$ cat config.mk
export PLATFORM = ihp-sg13g2
export DESIGN_NAME = seq_alu
export DESIGN_NICKNAME = d
export VERILOG_FILES = /design/src/rtl/seq_alu_pkg.sv /design/src/rtl/seq_alu_muldiv.sv /design/src/rtl/seq_alu.sv
export SDC_FILE = /design/constraint.sdc
export NUM_CORES = 1
export LEC_CHECK = 0
export ABC_CLOCK_PERIOD_IN_PS = 2020
export BUFFER_PORTS_ARGS = -buffer_cell sg13g2_buf_2
export CAP_MARGIN = 5
export CORE_ASPECT_RATIO = 1.1
export CORE_MARGIN = 18
export CORE_UTILIZATION = 55
export CTS_CLUSTER_SIZE = 8
export DETAILED_ROUTE_END_ITERATION = 6
export PLACE_DENSITY_LB_ADDON = 0.25
export SKIP_CTS_REPAIR_TIMING = 1
export SYNTH_ARGS = -nofsm -noshare
export SYNTH_HDL_FRONTEND = slang
export SYNTH_SLANG_ARGS = --single-unit
$ cat constraint.sdc
create_clock -name clk -period 2.02 [get_ports clk]
set_input_delay 0.202 -clock clk [delete_from_list [all_inputs] [get_ports clk]]
set_output_delay 0.202 -clock clk [all_outputs]
set_load 0.01 [all_outputs]
$ cat src/rtl/seq_alu_pkg.sv
// Shared types for the sequential ALU: opcode map, flag bit positions, FSM states.
// SEQ_ALU_DIV_EN selects whether opcode 1100 runs the iterative divider.
package seq_alu_pkg;

   typedef enum logic [3:0] {
      OP_NOP = 4'b0000,
      OP_ADD, OP_SUB, OP_AND, OP_ORR, OP_NOR, OP_XOR,
      OP_RSH, OP_LSH, OP_LDI, OP_ADI, OP_MUL, OP_DIV, OP_CMP,
      OP_U14, OP_U15
   } op_e;

   localparam int FLAG_Z  = 0;
   localparam int FLAG_C  = 1;
   localparam int FLAG_N  = 2;
   localparam int FLAG_V  = 3;
   localparam int FLAG_EQ = 4;
   localparam int FLAG_NE = 5;
   localparam int FLAG_GT = 6;
   localparam int FLAG_LT = 7;

   typedef enum logic [1:0] {IDLE, BUSY, DONE} state_e;

   // Ops that go through the iterative unit instead of the single-cycle datapath.
   function automatic logic is_multi(op_e op);
`ifdef SEQ_ALU_DIV_EN
      return (op == OP_MUL) || (op == OP_DIV);
`else
      return op == OP_MUL;
`endif
   endfunction

endpackage

$ cat src/rtl/seq_alu_muldiv.sv
// Iterative unit: shift-add unsigned multiply, and restoring divide when
// SEQ_ALU_DIV_EN is defined. done pulses one cycle after WIDTH iterations.
module seq_alu_muldiv #(
   parameter int WIDTH = 4
) (
   input  logic             clk,
   input  logic             rst_n,
   input  logic             start,
`ifdef SEQ_ALU_DIV_EN
   input  logic             div_mode,
`endif
   input  logic [WIDTH-1:0] a,
   input  logic [WIDTH-1:0] b,
   output logic             done,
   output logic [WIDTH-1:0] res_hi,
   output logic [WIDTH-1:0] res_lo
);
   import seq_alu_pkg::*;

   localparam int CW = $clog2(WIDTH + 1);

   logic             run_q, run_d;
   logic [CW-1:0]    cnt_q, cnt_d;
   logic [WIDTH-1:0] hi_q, hi_d, lo_q, lo_d, b_q, b_d;
   logic [WIDTH:0]   mul_sum;
`ifdef SEQ_ALU_DIV_EN
   logic             div_q, div_d;
   logic [WIDTH:0]   div_shift;
`endif

   assign done   = run_q && (cnt_q == CW'(WIDTH));
   assign res_hi = hi_q;
   assign res_lo = lo_q;

   always_comb begin
      run_d   = run_q;
      cnt_d   = cnt_q;
      hi_d    = hi_q;
      lo_d    = lo_q;
      b_d     = b_q;
      mul_sum = {1'b0, hi_q} + {1'b0, b_q};
`ifdef SEQ_ALU_DIV_EN
      div_d     = div_q;
      div_shift = {hi_q, lo_q[WIDTH-1]};
`endif
      if (start) begin
         run_d = 1'b1;
         cnt_d = '0;
         hi_d  = '0;
         lo_d  = a;
         b_d   = b;
`ifdef SEQ_ALU_DIV_EN
         div_d = div_mode;
`endif
      end else if (done) begin
         run_d = 1'b0;
      end else if (run_q) begin
         cnt_d = cnt_q + CW'(1);
         // {hi,lo} shifts right; lo holds the unconsumed multiplier bits.
         if (lo_q[0]) begin
            hi_d = mul_sum[WIDTH:1];
            lo_d = {mul_sum[0], lo_q[WIDTH-1:1]};
         end else begin
            hi_d = {1'b0, hi_q[WIDTH-1:1]};
            lo_d = {hi_q[0], lo_q[WIDTH-1:1]};
         end
`ifdef SEQ_ALU_DIV_EN
         // hi is the partial remainder, lo shifts dividend out and quotient in.
         if (div_q) begin
            if (div_shift >= {1'b0, b_q}) begin
               hi_d = div_shift[WIDTH-1:0] - b_q;
               lo_d = {lo_q[WIDTH-2:0], 1'b1};
            end else begin
               hi_d = div_shift[WIDTH-1:0];
               lo_d = {lo_q[WIDTH-2:0], 1'b0};
            end
         end
`endif
      end
   end

   always_ff @(posedge clk or negedge rst_n) begin
      if (!rst_n) begin
         run_q <= 1'b0;
         cnt_q <= '0;
         hi_q  <= '0;
         lo_q  <= '0;
         b_q   <= '0;
`ifdef SEQ_ALU_DIV_EN
         div_q <= 1'b0;
`endif
      end else begin
         run_q <= run_d;
         cnt_q <= cnt_d;
         hi_q  <= hi_d;
         lo_q  <= lo_d;
         b_q   <= b_d;
`ifdef SEQ_ALU_DIV_EN
         div_q <= div_d;
`endif
      end
   end

endmodule

$ cat src/rtl/seq_alu.sv
// Handshaked ALU: one op in flight, registered result/flags held until taken.
// Build with SEQ_ALU_DIV_EN to make opcode 1100 an iterative divide.
module seq_alu #(
   parameter int WIDTH = 4
) (
   input  logic             clk,
   input  logic             rst_n,
   input  logic             in_valid,
   output logic             in_ready,
   input  logic [3:0]       opcode,
   input  logic [WIDTH-1:0] a,
   input  logic [WIDTH-1:0] b,
   output logic             out_valid,
   input  logic             out_ready,
   output logic [WIDTH-1:0] o,
   output logic [WIDTH-1:0] o_hi,
   output logic [7:0]       flags
);
   import seq_alu_pkg::*;

   // Handshake: an op moves when in_valid && in_ready at a rising edge; the
   // result moves when out_valid && out_ready at a rising edge.
   state_e           state_q, state_d;
   op_e              op_q, op_d;
   logic [WIDTH-1:0] a_q, a_d, b_q, b_d, o_q, o_d, o_hi_q, o_hi_d;
   logic [7:0]       flags_q, flags_d;
   logic             out_valid_q, out_valid_d;

   logic             md_start, md_done;
   logic [WIDTH-1:0] md_hi, md_lo;
   logic [WIDTH-1:0] res_o, res_hi;
   logic [7:0]       res_f;
   logic             zn;
   logic [WIDTH:0]   sum, diff;

   assign in_ready  = rst_n && (state_q == IDLE);
   assign out_valid = out_valid_q;
   assign o         = o_q;
   assign o_hi      = o_hi_q;
   assign flags     = flags_q;

   seq_alu_muldiv #(.WIDTH(WIDTH)) u_muldiv (
      .clk      (clk),
      .rst_n    (rst_n),
      .start    (md_start),
`ifdef SEQ_ALU_DIV_EN
      .div_mode (op_e'(opcode) == OP_DIV),
`endif
      .a        (a),
      .b        (b),
      .done     (md_done),
      .res_hi   (md_hi),
      .res_lo   (md_lo)
   );

   always_comb begin
      sum    = {1'b0, a_q} + {1'b0, b_q};
      diff   = {1'b0, a_q} - {1'b0, b_q};
      res_o  = '0;
      res_hi = '0;
      res_f  = '0;
      zn     = 1'b0;
      res_f[FLAG_EQ] = (a_q == b_q);
      res_f[FLAG_NE] = (a_q != b_q);
      res_f[FLAG_GT] = (a_q > b_q);
      res_f[FLAG_LT] = (a_q < b_q);
      case (op_q)
         OP_ADD, OP_ADI: begin
            res_o         = sum[WIDTH-1:0];
            res_f[FLAG_C] = sum[WIDTH];
            res_f[FLAG_V] = (a_q[WIDTH-1] == b_q[WIDTH-1]) && (sum[WIDTH-1] != a_q[WIDTH-1]);
            zn            = 1'b1;
         end
         OP_SUB, OP_CMP: begin
            // CMP reports the full subtract flags but drives a zero result.
            res_o          = (op_q == OP_SUB) ? diff[WIDTH-1:0] : '0;
            res_f[FLAG_Z]  = (diff[WIDTH-1:0] == '0);
            res_f[FLAG_N]  = diff[WIDTH-1];
            res_f[FLAG_C]  = !diff[WIDTH];
            res_f[FLAG_V]  = (a_q[WIDTH-1] != b_q[WIDTH-1]) && (diff[WIDTH-1] != a_q[WIDTH-1]);
            res_f[FLAG_EQ] = res_f[FLAG_Z];
            res_f[FLAG_NE] = !res_f[FLAG_Z];
            res_f[FLAG_GT] = !res_f[FLAG_Z] && !diff[WIDTH];
            res_f[FLAG_LT] = diff[WIDTH];
         end
         OP_AND: begin res_o = a_q & b_q;    zn = 1'b1; end
         OP_ORR: begin res_o = a_q | b_q;    zn = 1'b1; end
         OP_NOR: begin res_o = ~(a_q | b_q); zn = 1'b1; end
         OP_XOR: begin res_o = a_q ^ b_q;    zn = 1'b1; end
         OP_RSH: begin
            res_o         = {1'b0, a_q[WIDTH-1:1]};
            res_f[FLAG_C] = a_q[0];
            zn            = 1'b1;
         end
         OP_LSH: begin
            res_o         = {a_q[WIDTH-2:0], 1'b0};
            res_f[FLAG_C] = a_q[WIDTH-1];
            zn            = 1'b1;
         end
         OP_LDI: res_o = b_q;
         OP_MUL: begin
            res_o         = md_lo;
            res_hi        = md_hi;
            res_f[FLAG_Z] = ({md_hi, md_lo} == '0);
            res_f[FLAG_C] = (md_hi != '0);
            res_f[FLAG_V] = (md_hi != '0);
            res_f[FLAG_N] = md_lo[WIDTH-1];
         end
`ifdef SEQ_ALU_DIV_EN
         OP_DIV: begin
            res_o         = md_lo;
            res_hi        = md_hi;
            res_f[FLAG_Z] = (md_lo == '0);
            res_f[FLAG_N] = md_lo[WIDTH-1];
            res_f[FLAG_V] = (b_q == '0);
         end
`endif
         default: ;
      endcase
      if (zn) begin
         res_f[FLAG_Z] = (res_o == '0);
         res_f[FLAG_N] = res_o[WIDTH-1];
      end
   end

   always_comb begin
      state_d     = state_q;
      op_d        = op_q;
      a_d         = a_q;
      b_d         = b_q;
      o_d         = o_q;
      o_hi_d      = o_hi_q;
      flags_d     = flags_q;
      out_valid_d = out_valid_q;
      md_start    = 1'b0;
      case (state_q)
         IDLE: begin
            if (in_valid && in_ready) begin
               op_d     = op_e'(opcode);
               a_d      = a;
               b_d      = b;
               md_start = is_multi(op_e'(opcode));
               state_d  = BUSY;
            end
         end
         BUSY: begin
            if (!is_multi(op_q) || md_done) begin
               o_d         = res_o;
               o_hi_d      = res_hi;
               flags_d     = res_f;
               out_valid_d = 1'b1;
               state_d     = DONE;
            end
         end
         DONE: begin
            if (out_ready) begin
               out_valid_d = 1'b0;
               state_d     = IDLE;
            end
         end
         default: state_d = IDLE;
      endcase
   end

   always_ff @(posedge clk or negedge rst_n) begin
      if (!rst_n) begin
         state_q     <= IDLE;
         op_q        <= OP_NOP;
         a_q         <= '0;
         b_q         <= '0;
         o_q         <= '0;
         o_hi_q      <= '0;
         flags_q     <= '0;
         out_valid_q <= 1'b0;
      end else begin
         state_q     <= state_d;
         op_q        <= op_d;
         a_q         <= a_d;
         b_q         <= b_d;
         o_q         <= o_d;
         o_hi_q      <= o_hi_d;
         flags_q     <= flags_d;
         out_valid_q <= out_valid_d;
      end
   end

endmodule

* Word level (Yosys, flattened, before mapping)
Cells that the tools add are included.
Operators by class: add/subtract/negate cells 4, multiply operators 0, divide/modulo/power cells 0, $lt $le $gt $ge 2, equality and inequality tests 26, shift operators 0, mux-type cells 33, bitwise logic cells 4, reduce and logical (&&, ||, !) cells 26
Operators by type and width (number):
- 2-to-1 mux 4 bit | 11
- one-hot mux 4 bit (10 select lines) | 1
- == test 4 bit (second input constant) | 6
- == test 4 x 3 -> 1 bit (second input constant) | 4
- adder 4 x 4 -> 5 bit | 2
- 2-to-1 mux 1 bit | 9
- 2-to-1 mux 3 bit | 3
- == test 4 x 2 -> 1 bit (second input constant) | 2
- zero test 4 bit | 2
- zero test 8 bit | 1
- OR reduction 8 bit | 1
- logical AND 1 bit | 6
- 2-to-1 mux 2 bit | 3
- != test 2 bit (second input constant) | 3
- one-hot mux 1 bit (2 select lines) | 3
- one-hot mux 2 bit (3 select lines) | 1
- AND reduction 2 bit | 3
- AND reduction 3 bit | 2
- nonzero test 2 bit | 3
- one-hot mux 1 bit (5 select lines) | 1
- subtractor 4 x 4 -> 5 bit | 1
- bitwise AND 4 bit | 1
- == test 4 x 1 -> 1 bit (second input constant) | 1
- == test 4 bit | 1
- 19 further kinds | 24
Word-level totals: flip-flop bits (word level) 47, bits in latches 0, memory bits (writable) 0, bits in read-only memories 0, input bits 16, output and inout port bits 18, logic and storage cells 108, memories kept 0

* Logic depth before layout (Yosys ltp)
Gate-level depths: netlist of the first run.
word-level depth 7, depth in mapped cells 9, mapped depth without buffers 7

* Hierarchy
Synthesis of the first run repeated with hierarchy kept, for this count alone.
Unflattened totals: cell total of the unflattened synthesis 375, area total of the unflattened synthesis 5660.4 um^2
By module, submodules not included:
- seq_alu | times used 1, cells an instance 278, area each 3971.2 um^2, sequential area each 1518.7 um^2
- seq_alu_muldiv | times used 1, cells an instance 97, area each 1689.2 um^2, sequential area each 783.8 um^2

* Worst setup path before layout of the first run
OpenSTA, ideal clock, no wires.
kind register to register, start point register op_q[3], end point register flags_q[0] (netlist: flags[0]), library setup time 0.117 ns, data arrival time 1.054 ns, data required time 1.903 ns, path slack 0.849 ns, cell stages (with the launch flop) 10, path buffers 2, clock period less this slack 1.171 ns, cell sequence dfrbpq_1 > nor2b_2 > buf_8 > a22oi_1 > buf_4 > nand2_2 > a221oi_1 > nand3_1 > nor3_1 > a21o_1
Between the ends: cells in the longest elaborated chain, start to end 5, elaborated cells between the ends (all ways) 24, those cells by class 12 x eq/ne; 5 x mux; 7 x reduce/logical
Ends and longest elaborated chain:
- from (decl) | RTL line seq_alu.sv:24 | op_e op_q, op_d;
- from (signal assigned) | RTL line seq_alu.sv:177 | op_q <= op_d;
- == test 4 x 2 -> 1 bit, or another cell as far along | RTL line seq_alu.sv:67, seq_alu.sv:76
- 2-to-1 mux 4 bit, or another cell as far along | RTL line seq_alu.sv:76 | res_o = (op_q == OP_SUB) ? diff[WIDTH-1:0] : '0;
- one-hot mux 4 bit (10 select lines) | RTL line seq_alu.sv:67 | case (op_q)
- zero test 4 bit | RTL line seq_alu.sv:121 | res_f[FLAG_Z] = (res_o == '0);
- 2-to-1 mux 1 bit | RTL line seq_alu.sv:120 | if (zn) begin
- to (signal assigned) | RTL line seq_alu.sv:182 | flags_q <= flags_d;
- to (decl) | RTL line seq_alu.sv:26 | logic [7:0] flags_q, flags_d;
Several ways; a longest one is shown, not always the timed one. A chain may end at the register's enable or synchronous reset.

* Final worst setup path of the first run
start point register op_q[0], end point register flags_q[0] (netlist: flags[0])
The elaborated chain is that of the path after synthesis.

==> impl_results.md, run 1 <==
* Clock sink count at 47
* PD cells at 623 nW/um2
* Minimum clock period at 1.62 ns
* Metal3 wire len at 4.06 mm
* Seq/Total Area, Yosys at 42.1%
* H-Tree Level Count at 3
* Max Slew Vio Count at 0
* Row cnt at 27
* Antenna Diode Count at 0
* Max frequency at 619 MHz
* Die Y at 141 um
* R2R depth at 8
* Die area at 18400 um2
* Synth top area share at 42.1%
* Clk_skew at 0.00489 ns
* Leak Pwr at 266 nW
* Status: finished, final reports clean
* Fin. Hold Viols at 0
* Hold crit path type: input pin to flop
* Critical-path top delay cell: a22oi_1
* Nets at 421
* Core area at 9650 um2
* Yosys warns at 1
* Dominant synthesized flop cell: dfrbpq_1
* Synthesized net count at 371
* Hpwl dp at 7.73 mm
* Register area at 2300 um2
* Synth area leaders: dfrbpq_1 (42%), mux2_1 (7.3%), o21ai_1 (6.8%), nand2_1 (4.0%), nor2_1 (3.8%)
* Worst slew margin at 84.5%
* Total negative setup slack at 0 ns
* DR pass1 iterations at 4
* Worst VDD drop at 8.30 mV
* RSZ-0062 raised after global routing: false
* Well Taps at 0
* Maximum fanout along the worst path at 8
* Clock latency on the worst-skew pair at 0.23 ns
* DR vias at 2625
* Largest net degree at the start of global routing at 9
* TritonCTS buffer count at 9
* GRT Total Usage at 7.75%
* Kind of critical path: flop to flop
* Syn_area_per_cell at 15.4 um2
* Buf/Inv on CP at 1
* Worst endpoint required time at 2.13 ns
* Peak per-stage delay on the critical path at 0.32 ns
* DRC errors left at 0
* CTS tree: done
* CP Cell Sequence: buf_2, nor2b_1, a22oi_1, nand2_2, a221oi_1, nand3_1, nor3_1, a21o_1
* Routed WL at 9.81 mm
* I/O Buffers at 33
* Clk root buf: buf_4
* Share of post-route cells with drive strength above 1 at 12.1%
* Area of the multi-input gates at 2740 um2
* CP delay by family, top: compound AO/OA/AOI/OAI gates
* Synth unique cells at 32
* Die width at 131 um
* Fillers at 530
* # IOs at 34
* Critical path depth in cells at 8
* Period utilization at 80.0%
* Antenna-violating nets left at 0
* Setup violators final at 0
* Post-Syn Area at 5470 um2
* Post-DR wirelength/cell at 24.3 um
* Routability cong. at 0.493
* Area leader, netlist: dfrbpq_1
* Via density at 6.50
* Max-fanout violation count at 0
* Critical Path Sink Type: flop
* Starting density of the core at 56.7%
* CP arrival at 1.73 ns
* FF+latch count, synth at 47
* Hold path cells at 2
* Measured slew at the worst slew-check pin at 0.388 ns
* Design area at 5800 um2
* Startpoint types: flop
* Uppermost layer routed: Metal5
* GRT overflow at 0
* Vias in the first global route at 2598
* First-pass GRT wire length at 16.1 mm
* Gate Count Post-Synth at 355
* DRT Metal2 WL at 5.31 mm
* Area delta synth->final at 5.94%
* DP Area at 5660 um2
* DR iter-0 viols at 205
* Clk buf depth at 2
* Metal4 WL at 429 um
* Initial antenna violation count at 0
* Max-cap violation count at 0
* CTS clk-pin slew, worst paths at 0.05 ns
layout by cell type, fill, tap and decap left out, types with 11 or more instances in the layout:
cell | synthesis | routed
xnor2_1 | 11 | 11
mux2_1 | 22 | 22
inv_1 | 21 | 22
a21oi_1 | 15 | 15
buf_1 | 7 | 27
nand2b_1 | 14 | 14
dfrbpq_1 | 47 | 47
nand2_1 | 30 | 30
nand3_1 | 23 | 23
a21o_1 | 13 | 13
nor2_1 | 29 | 29
o21ai_1 | 41 | 41
a22oi_1 | 11 | 11
buf_2 | 3 | 34
flip-flops by register name, summed over array words and instances (netlist names):
signal	count
op_q	4
u_muldiv.b_q	4
b_q	4
o_hi	4
o	4
state_q	2
a_q	4
u_muldiv.res_hi	4
u_muldiv.res_lo	4
out_valid	1
u_muldiv.cnt_q	3
flags	8
u_muldiv.run_q	1
per-stage QoR:
step / hold WS [ns] / std cells / total power (W) / util [%] / worst slack (ns)
6_report: 0.119 / 404 / 0.00361 / 60.0 / 0.403
5_1_grt: 0.0985 / 404 / 0.00384 / 60.0 / 0.243
4_1_cts: 0.109 / 404 / 0.00362 / 60.0 / 0.412
3_5_place_dp: 0.276 / 394 / 0.00326 / 58.6 / 0.441
3_3_place_gp: 0.273 / 394 / 0.00324 / 58.6 / 0.482
2_1_floorplan: 0.283 / 355 / 0.00298 / - / 0.849
synthesized netlist by cell type, types with 8 or more instances:
master and number:
a21o_1 13, a21oi_1 15, a22oi_1 11, and2_1 9, dfrbpq_1 47, inv_1 21, mux2_1 22, nand2_1 30
nand2b_1 14, nand3_1 23, nor2_1 29, nor2b_1 8, o21ai_1 41, xnor2_1 11
cells by family after synthesis:
family	after synthesis	synth area share, %
AND/OR/NAND/NOR	144	23.1
flip-flops	47	42.1
AO/OA/AOI/OAI	84	15.5
multiplexers	23	7.66
XOR/XNOR	14	3.72
buffers and inverters	43	7.86
worst register-to-register path, stage delays in order, from the launching register on:
cell and delay (ns):
dfrbpq_1 0.24, buf_2 0.14, nor2b_1 0.14, a22oi_1 0.32, nand2_2 0.10, a221oi_1 0.19, nand3_1 0.12, nor3_1 0.12
a21o_1 0.13
area by class of cell:
class / count / area share, %
Sequential cell: 47 / 39.7
Clock inverter: 1 / 0.0939
Multi-Input combinational cell: 265 / 47.2
Clock buffer: 9 / 2.25
Inverter: 21 / 1.97
Timing Repair Buffer: 61 / 8.70
power by group:
| group | total, W | internal, W | switching, W |
|---|---|---|---|
| sequential | 0.00195 | 0.00172 | 0.000227 |
| combinational | 0.00131 | 0.000608 | 0.000698 |
| clock | 0.000361 | 0.000165 | 0.000196 |
worst paths after layout:
kind | start | end | slack, ns
setup / recovery | op_q[0] | flags[0] | 0.40
hold / removal | out_ready | state_q[1] | 0.12
min in group asynchronous | rst_n | u_muldiv.cnt_q[0] | 0.38
max in group asynchronous | rst_n | o[0] | 0.87
hold reg to reg | o[3] | o[3] | 0.28
setup reg to reg | op_q[0] | flags[0] | 0.40
routing by layer:
layer / GRT usage (%) / up-vias
Metal5: 0 / -
Metal4: 0.183 / 2
Metal3: 11.1 / 88
Metal2: 21.2 / 1164
Metal1: - / 1371
Power figures use the tool's default switching activity.
==> inputs of run 2 (changes only) <==
--- a/config.mk
+++ b/config.mk
@@ -5,12 +5,12 @@
 export SDC_FILE = /design/constraint.sdc
 export NUM_CORES = 1
 export LEC_CHECK = 0
-export ABC_CLOCK_PERIOD_IN_PS = 2020
+export ABC_CLOCK_PERIOD_IN_PS = 1300
 export BUFFER_PORTS_ARGS = -buffer_cell sg13g2_buf_2
 export CAP_MARGIN = 5
 export CORE_ASPECT_RATIO = 1.1
 export CORE_MARGIN = 18
-export CORE_UTILIZATION = 55
+export CORE_UTILIZATION = 54
 export CTS_CLUSTER_SIZE = 8
 export DETAILED_ROUTE_END_ITERATION = 6
 export PLACE_DENSITY_LB_ADDON = 0.25
==> constraint.sdc (replaced) <==
create_clock -name clk -period 1.3 [get_ports clk]
set_input_delay 0.13 -clock clk [delete_from_list [all_inputs] [get_ports clk]]
set_output_delay 0.13 -clock clk [all_outputs]
set_load 0.01 [all_outputs]
==> impl_results.md, run 2 (synthesis results as in run 1) <==
* RSZ-0062 raised after global routing: true (was false)
* PD cells at 959 nW/um2 (was 623 nW/um2)
* Clock group share of total power at 9.5% (was 10.0%)
* Antenna-violating nets left at 0 (unchanged)
* Internal Pwr Total at 0.00411 W (was 0.00249 W)
* Logic gate share of total power at 40.1% (was 36.1%)
* CTS tree: done (unchanged)
* Vias in the first global route at 2755 (was 2598)
* Max Slew Vio Count at 0 (unchanged)
* Clk_skew at 0.00969 ns (was 0.00489 ns)
* Worst VDD drop at 8.00 mV (was 8.30 mV)
* Critical Path Sink Type: flop (unchanged)
* Hold crit path type: input pin to flop (unchanged)
* Critical-path top delay cell: dfrbpq_2 (was a22oi_1)
* Buf/Inv on CP at 1 (unchanged)
* Total negative setup slack at 0 ns (unchanged)
* Metal4 WL at 597 um (was 429 um)
* Leak Pwr at 250 nW (was 266 nW)
* Nets at 467 (was 421)
* Status: finished, final reports clean (unchanged)
* Hold_ws at 0.0529 ns (was 0.119 ns)
* Setup violators final at 0 (unchanged)
* Clk buf depth at 2 (unchanged)
* Starting density of the core at 56.1% (was 56.7%)
* Routability cong. at 0.492 (was 0.493)
* Power share of the sequential group at 50.4% (was 53.9%)
* DR vias at 2831 (was 2625)
* DR pass1 iterations at 4 (unchanged)
* Minimum clock period at 1.25 ns (was 1.62 ns)
* CP arrival at 1.37 ns (was 1.73 ns)
* Share of post-route cells with drive strength above 1 at 18.4% (was 12.1%)
* GRT overflow at 0 (unchanged)
* First-pass GRT wire length at 17.0 mm (was 16.1 mm)
* Die width at 132 um (was 131 um)
* # IOs at 34 (unchanged)
* Measured slew at the worst slew-check pin at 0.275 ns (was 0.388 ns)
* Startpoint types: flop (unchanged)
* Via density at 6.29 (was 6.50)
* Worst endpoint required time at 1.42 ns (was 2.13 ns)
* GRT Total Usage at 8.11% (was 7.75%)
* Die Y at 142 um (was 141 um)
* Hpwl dp at 8.28 mm (was 7.73 mm)
* Area delta synth->final at 14.5% (was 5.94%)
* Sw Ratio at 31.5% (was 31.0%)
* Most frequent cells in the layout: buf_1 (57), buf_2 (44), o21ai_1 (41) (was dfrbpq_1 (47), o21ai_1 (41), buf_2 (34))
* Max frequency at 798 MHz (was 619 MHz)
* Fillers at 525 (was 530)
* Core area at 9750 um2 (was 9650 um2)
* Worst slew margin at 89.0% (was 84.5%)
* Metal3 wire len at 4.45 mm (was 4.06 mm)
* Routed WL at 10.7 mm (was 9.81 mm)
* Most common cell after layout, fill and taps aside: buf_1 (was dfrbpq_1)
* DRT Metal2 WL at 5.68 mm (was 5.31 mm)
* Die area at 18700 um2 (was 18400 um2)
* TritonCTS buffer count at 9 (unchanged)
* I/O Buffers at 33 (unchanged)
* CTS clk-pin slew, worst paths at 0.05 ns (about the same)
* Peak per-stage delay on the critical path at 0.22 ns (was 0.32 ns)
* Well Taps at 0 (unchanged)
* Largest net degree at the start of global routing at 9 (unchanged)
* Max-fanout violation count at 0 (unchanged)
* Row cnt at 27 (unchanged)
* Max reg flops at 8 (unchanged)
* Post-DR wirelength/cell at 23.9 um (was 24.3 um)
* Clock latency on the worst-skew pair at 0.23 ns (about the same)
* Antenna Diode Count at 0 (unchanged)
* DR iter-0 viols at 191 (was 205)
* Fin. Hold Viols at 0 (unchanged)
* Clock sink count at 47 (unchanged)
* DRC errors left at 0 (unchanged)
* CP Cell Sequence: nor2b_2, a22oi_1, buf_1, nand2_2, a221oi_1, nand3_1, nor3_2, a21o_1 (was buf_2, nor2b_1, a22oi_1, nand2_2, a221oi_1, nand3_1, nor3_1, a21o_1)
* CP delay by family, top: compound AO/OA/AOI/OAI gates (unchanged)
* Max-cap violation count at 0 (unchanged)
* H-Tree Level Count at 3 (unchanged)
* Initial antenna violation count at 0 (unchanged)
* Kind of critical path: flop to flop (unchanged)
* Maximum fanout along the worst path at 7 (was 8)
* Clk root buf: buf_4 (unchanged)
* Switching power at 0.00189 W (was 0.00112 W)
* Period utilization at 96.4% (was 80.0%)
[run 2: cell count changes in the layout (fill, tap and decap cells not counted), moves of 2 or more]
cell,change
buf_4,+5
buf_1,+30
dfrbpq_1,-9
a21oi_2,+2
buf_2,+10
dfrbpq_2,+9
a21oi_1,-2
[run 2: final timing paths]
check / from / end / slack, ns / cells after the start
worst min register to register: o[3] / o[3] / 0.29 / 2
worst max register to register: op_q[1] / flags[0] / 0.05 / 8
max in group asynchronous: rst_n / u_muldiv.b_q[0] / 0.45 / 4
worst max-delay path: op_q[1] / flags[0] / 0.05 / 8
worst min-delay path: out_ready / state_q[1] / 0.05 / 2
min in group asynchronous: rst_n / o_hi[3] / 0.30 / 2
[run 2: layout make-up]
cell class                 count  area [um2]  area share [%]
multi-input combinational    265        2790            44.5
clock inverter                 1        5.44          0.0869
inverter                      21         114            1.83
timing repair buffer         107         909            14.5
sequential                    47        2320            37.0
clock buffer                   9         131            2.09
[run 2: per-stage QoR]
stage / cells / util (%) / worst slack, ns / total power, W / area, um2
2_1_floorplan: 355 / - / 0.129 / 0.00463 / 5470
3_3_place_gp: 423 / 60.6 / 0.0489 / 0.00520 / 5910
3_5_place_dp: 423 / 60.6 / 0.00160 / 0.00525 / 5910
4_1_cts: 433 / 62.0 / -0.0204 / 0.00583 / 6050
5_1_grt: 450 / 64.2 / -0.0300 / 0.00639 / 6260
6_report: 450 / 64.2 / 0.0468 / 0.00601 / 6260
[run 2: power groups by stage]
| stage | logic, W | clock network [W] | registers [W] |
|---|---|---|---|
| 6_report | 0.00241 | 0.000569 | 0.00303 |
| 3_5_place_dp | 0.00221 | 0 | 0.00304 |
| 5_1_grt | 0.00266 | 0.000654 | 0.00308 |
| 4_1_cts | 0.00223 | 0.000594 | 0.00301 |
| 2_1_floorplan | 0.00169 | 0 | 0.00294 |
| 3_3_place_gp | 0.00218 | 0 | 0.00301 |
[run 2: per-layer routing]
layer / vias up / track usage, % / share of wire (%)
Metal1: 1453 / - / -
Metal2: 1281 / 21.9 / 53
Metal3: 97 / 11.8 / 41
Metal4: 0 / 0.233 / 5.6
Metal5: - / 0 / 0
==> inputs of run 3 (changes only) <==
--- a/config.mk
+++ b/config.mk
@@ -14,6 +14,7 @@
 export CTS_CLUSTER_SIZE = 8
 export DETAILED_ROUTE_END_ITERATION = 6
 export PLACE_DENSITY_LB_ADDON = 0.25
+export RECOVER_POWER = 50
 export SKIP_CTS_REPAIR_TIMING = 1
 export SYNTH_ARGS = -nofsm -noshare
 export SYNTH_HDL_FRONTEND = slang
==> impl_results.md, run 3 (synthesis results as in run 1) <==
* R2R depth at 8 (unchanged)
* Leak Pwr at 249 nW (was 250 nW)
* DR pass1 iterations at 4 (unchanged)
* Antenna-violating nets left at 0 (unchanged)
* Total negative setup slack at 0 ns (unchanged)
* Metal4 WL at 636 um (was 597 um)
* Critical path depth in cells at 8 (unchanged)
* Die area at 18700 um2 (unchanged)
* Hpwl dp at 8.28 mm (unchanged)
* Area delta synth->final at 13.9% (was 14.5%)
* Hold_ws at 0.0528 ns (was 0.0529 ns)
* DP Area at 5910 um2 (unchanged)
* Routed WL at 10.7 mm (about the same)
* Measured slew at the worst slew-check pin at 0.276 ns (was 0.275 ns)
* Max Slew Vio Count at 0 (unchanged)
* GRT overflow at 0 (unchanged)
* CP delay by family, top: compound AO/OA/AOI/OAI gates (unchanged)
* Reg2reg end: flags[0] (unchanged)
* Total power at 0.00597 W (was 0.00601 W)
* Post-DR wirelength/cell at 23.7 um (was 23.9 um)
* DR iter-0 viols at 217 (was 191)
* CTS clk-pin slew, worst paths at 0.05 ns (about the same)
* Hold crit path type: input pin to flop (unchanged)
* DR vias at 2836 (was 2831)
* DRT Metal2 WL at 5.64 mm (was 5.68 mm)
* Max reg flops at 8 (unchanged)
* Vias in the first global route at 2755 (unchanged)
* First-pass GRT wire length at 17.0 mm (unchanged)
* CTS tree: done (unchanged)
* Clk root buf: buf_4 (unchanged)
* DRC errors left at 0 (unchanged)
* Worst slew margin at 89.0% (about the same)
* R2R Setup Slk at 0.05 ns (about the same)
* I/O Buffers at 33 (unchanged)
* Most frequent cells in the layout: buf_1 (75), o21ai_1 (41), dfrbpq_1 (38) (was buf_1 (57), buf_2 (44), o21ai_1 (41))
* Design area at 6230 um2 (was 6260 um2)
* Most common cell after layout, fill and taps aside: buf_1 (unchanged)
* Critical Path Sink: flags[0] (unchanged)
* Worst endpoint required time at 1.42 ns (about the same)
* Core area at 9750 um2 (unchanged)
* Critical Path Sink Type: flop (unchanged)
* Initial antenna violation count at 0 (unchanged)
* Worst R2R Start: op_q[1] (unchanged)
* Share of post-route cells with drive strength above 1 at 14.4% (was 18.4%)
* Final worst slack at 0.0487 ns (was 0.0468 ns)
* CP startpoint: op_q[1] (unchanged)
* Critical-path top delay cell: dfrbpq_2 (unchanged)
* Fin. Hold Viols at 0 (unchanged)
* RSZ-0062 raised after global routing: true (unchanged)
* CP arrival at 1.37 ns (about the same)
* Max-cap violation count at 0 (unchanged)
* Antenna Diode Count at 0 (unchanged)
* Clk_skew at 0.00929 ns (was 0.00969 ns)
* Via density at 6.30 (was 6.29)
* Starting density of the core at 56.1% (unchanged)
* Row cnt at 27 (unchanged)
* Clk buf depth at 2 (unchanged)
* CP Cell Sequence: nor2b_2, a22oi_1, buf_1, nand2_2, a221oi_1, nand3_1, nor3_2, a21o_1 (unchanged)
* H-Tree Level Count at 3 (unchanged)
* PD cells at 957 nW/um2 (was 959 nW/um2)
* Die width at 132 um (unchanged)
* Max frequency at 799 MHz (was 798 MHz)
* TritonCTS buffer count at 9 (unchanged)
* GRT Total Usage at 8.11% (unchanged)
* Buf/Inv on CP at 1 (unchanged)
* Max-fanout violation count at 0 (unchanged)
* Maximum fanout along the worst path at 7 (unchanged)
* DP Worst Slack at 0.00160 ns (unchanged)
* Clock sink count at 47 (unchanged)
* Clock latency on the worst-skew pair at 0.23 ns (about the same)
* Well Taps at 0 (unchanged)
* Minimum clock period at 1.25 ns (about the same)
* Startpoint types: flop (unchanged)
* Largest net degree at the start of global routing at 9 (unchanged)
* Period utilization at 96.3% (was 96.4%)
* Die Y at 142 um (unchanged)
* Kind of critical path: flop to flop (unchanged)
* Setup violators final at 0 (unchanged)
* Worst VDD drop at 8.01 mV (was 8.00 mV)
* Peak per-stage delay on the critical path at 0.22 ns (about the same)
* Routability cong. at 0.492 (unchanged)
* Metal3 wire len at 4.39 mm (was 4.45 mm)
* Status: finished, final reports clean (unchanged)
* Nets at 467 (unchanged)
* # IOs at 34 (unchanged)
[run 3: changes by cell type in the layout (fill, tap and decap cells not counted)]
cell   previous run  this run
buf_2            44        26
buf_1            57        75
[run 3: worst min-delay path by stage]
stage | slack [ns] | end | startpoint | cells after the start
after floorplan | 0.21 | state_q[1] | out_ready | 1
after global placement | 0.27 | o[3] | o[3] | 2
after detailed placement | 0.28 | o[3] | o[3] | 2
after CTS | 0.04 | state_q[1] | out_ready | 2
after global routing | 0.03 | state_q[1] | out_ready | 2
final | 0.05 | state_q[1] | out_ready | 2
[run 3: routing by layer]
metal	share of wire, %	up-vias	track usage [%]
Metal1	-	1454	-
Metal3	41	113	11.8
Metal2	53	1263	21.9
Metal4	6.0	6	0.233
Metal5	0.16	-	0
[run 3: area by class of cell]
type                       instances  area [um2]
inverter                          21         114
timing repair buffer             107         876
sequential                        47        2320
clock inverter                     1        5.44
fill                             539        3520
multi-input combinational        265        2790
clock buffer                       9         131
[run 3: stage by stage]
stage	cells	utilization (%)
after floorplan	355	-
after global placement	423	60.6
after detailed placement	423	60.6
after CTS	433	62.0
after global routing	450	63.9
final	450	63.9
[run 3: power by group]
group | switching (W) | internal [W]
Sequential | 0.000335 | 0.00269
Clock | 0.000312 | 0.000257
Combinational | 0.00124 | 0.00113
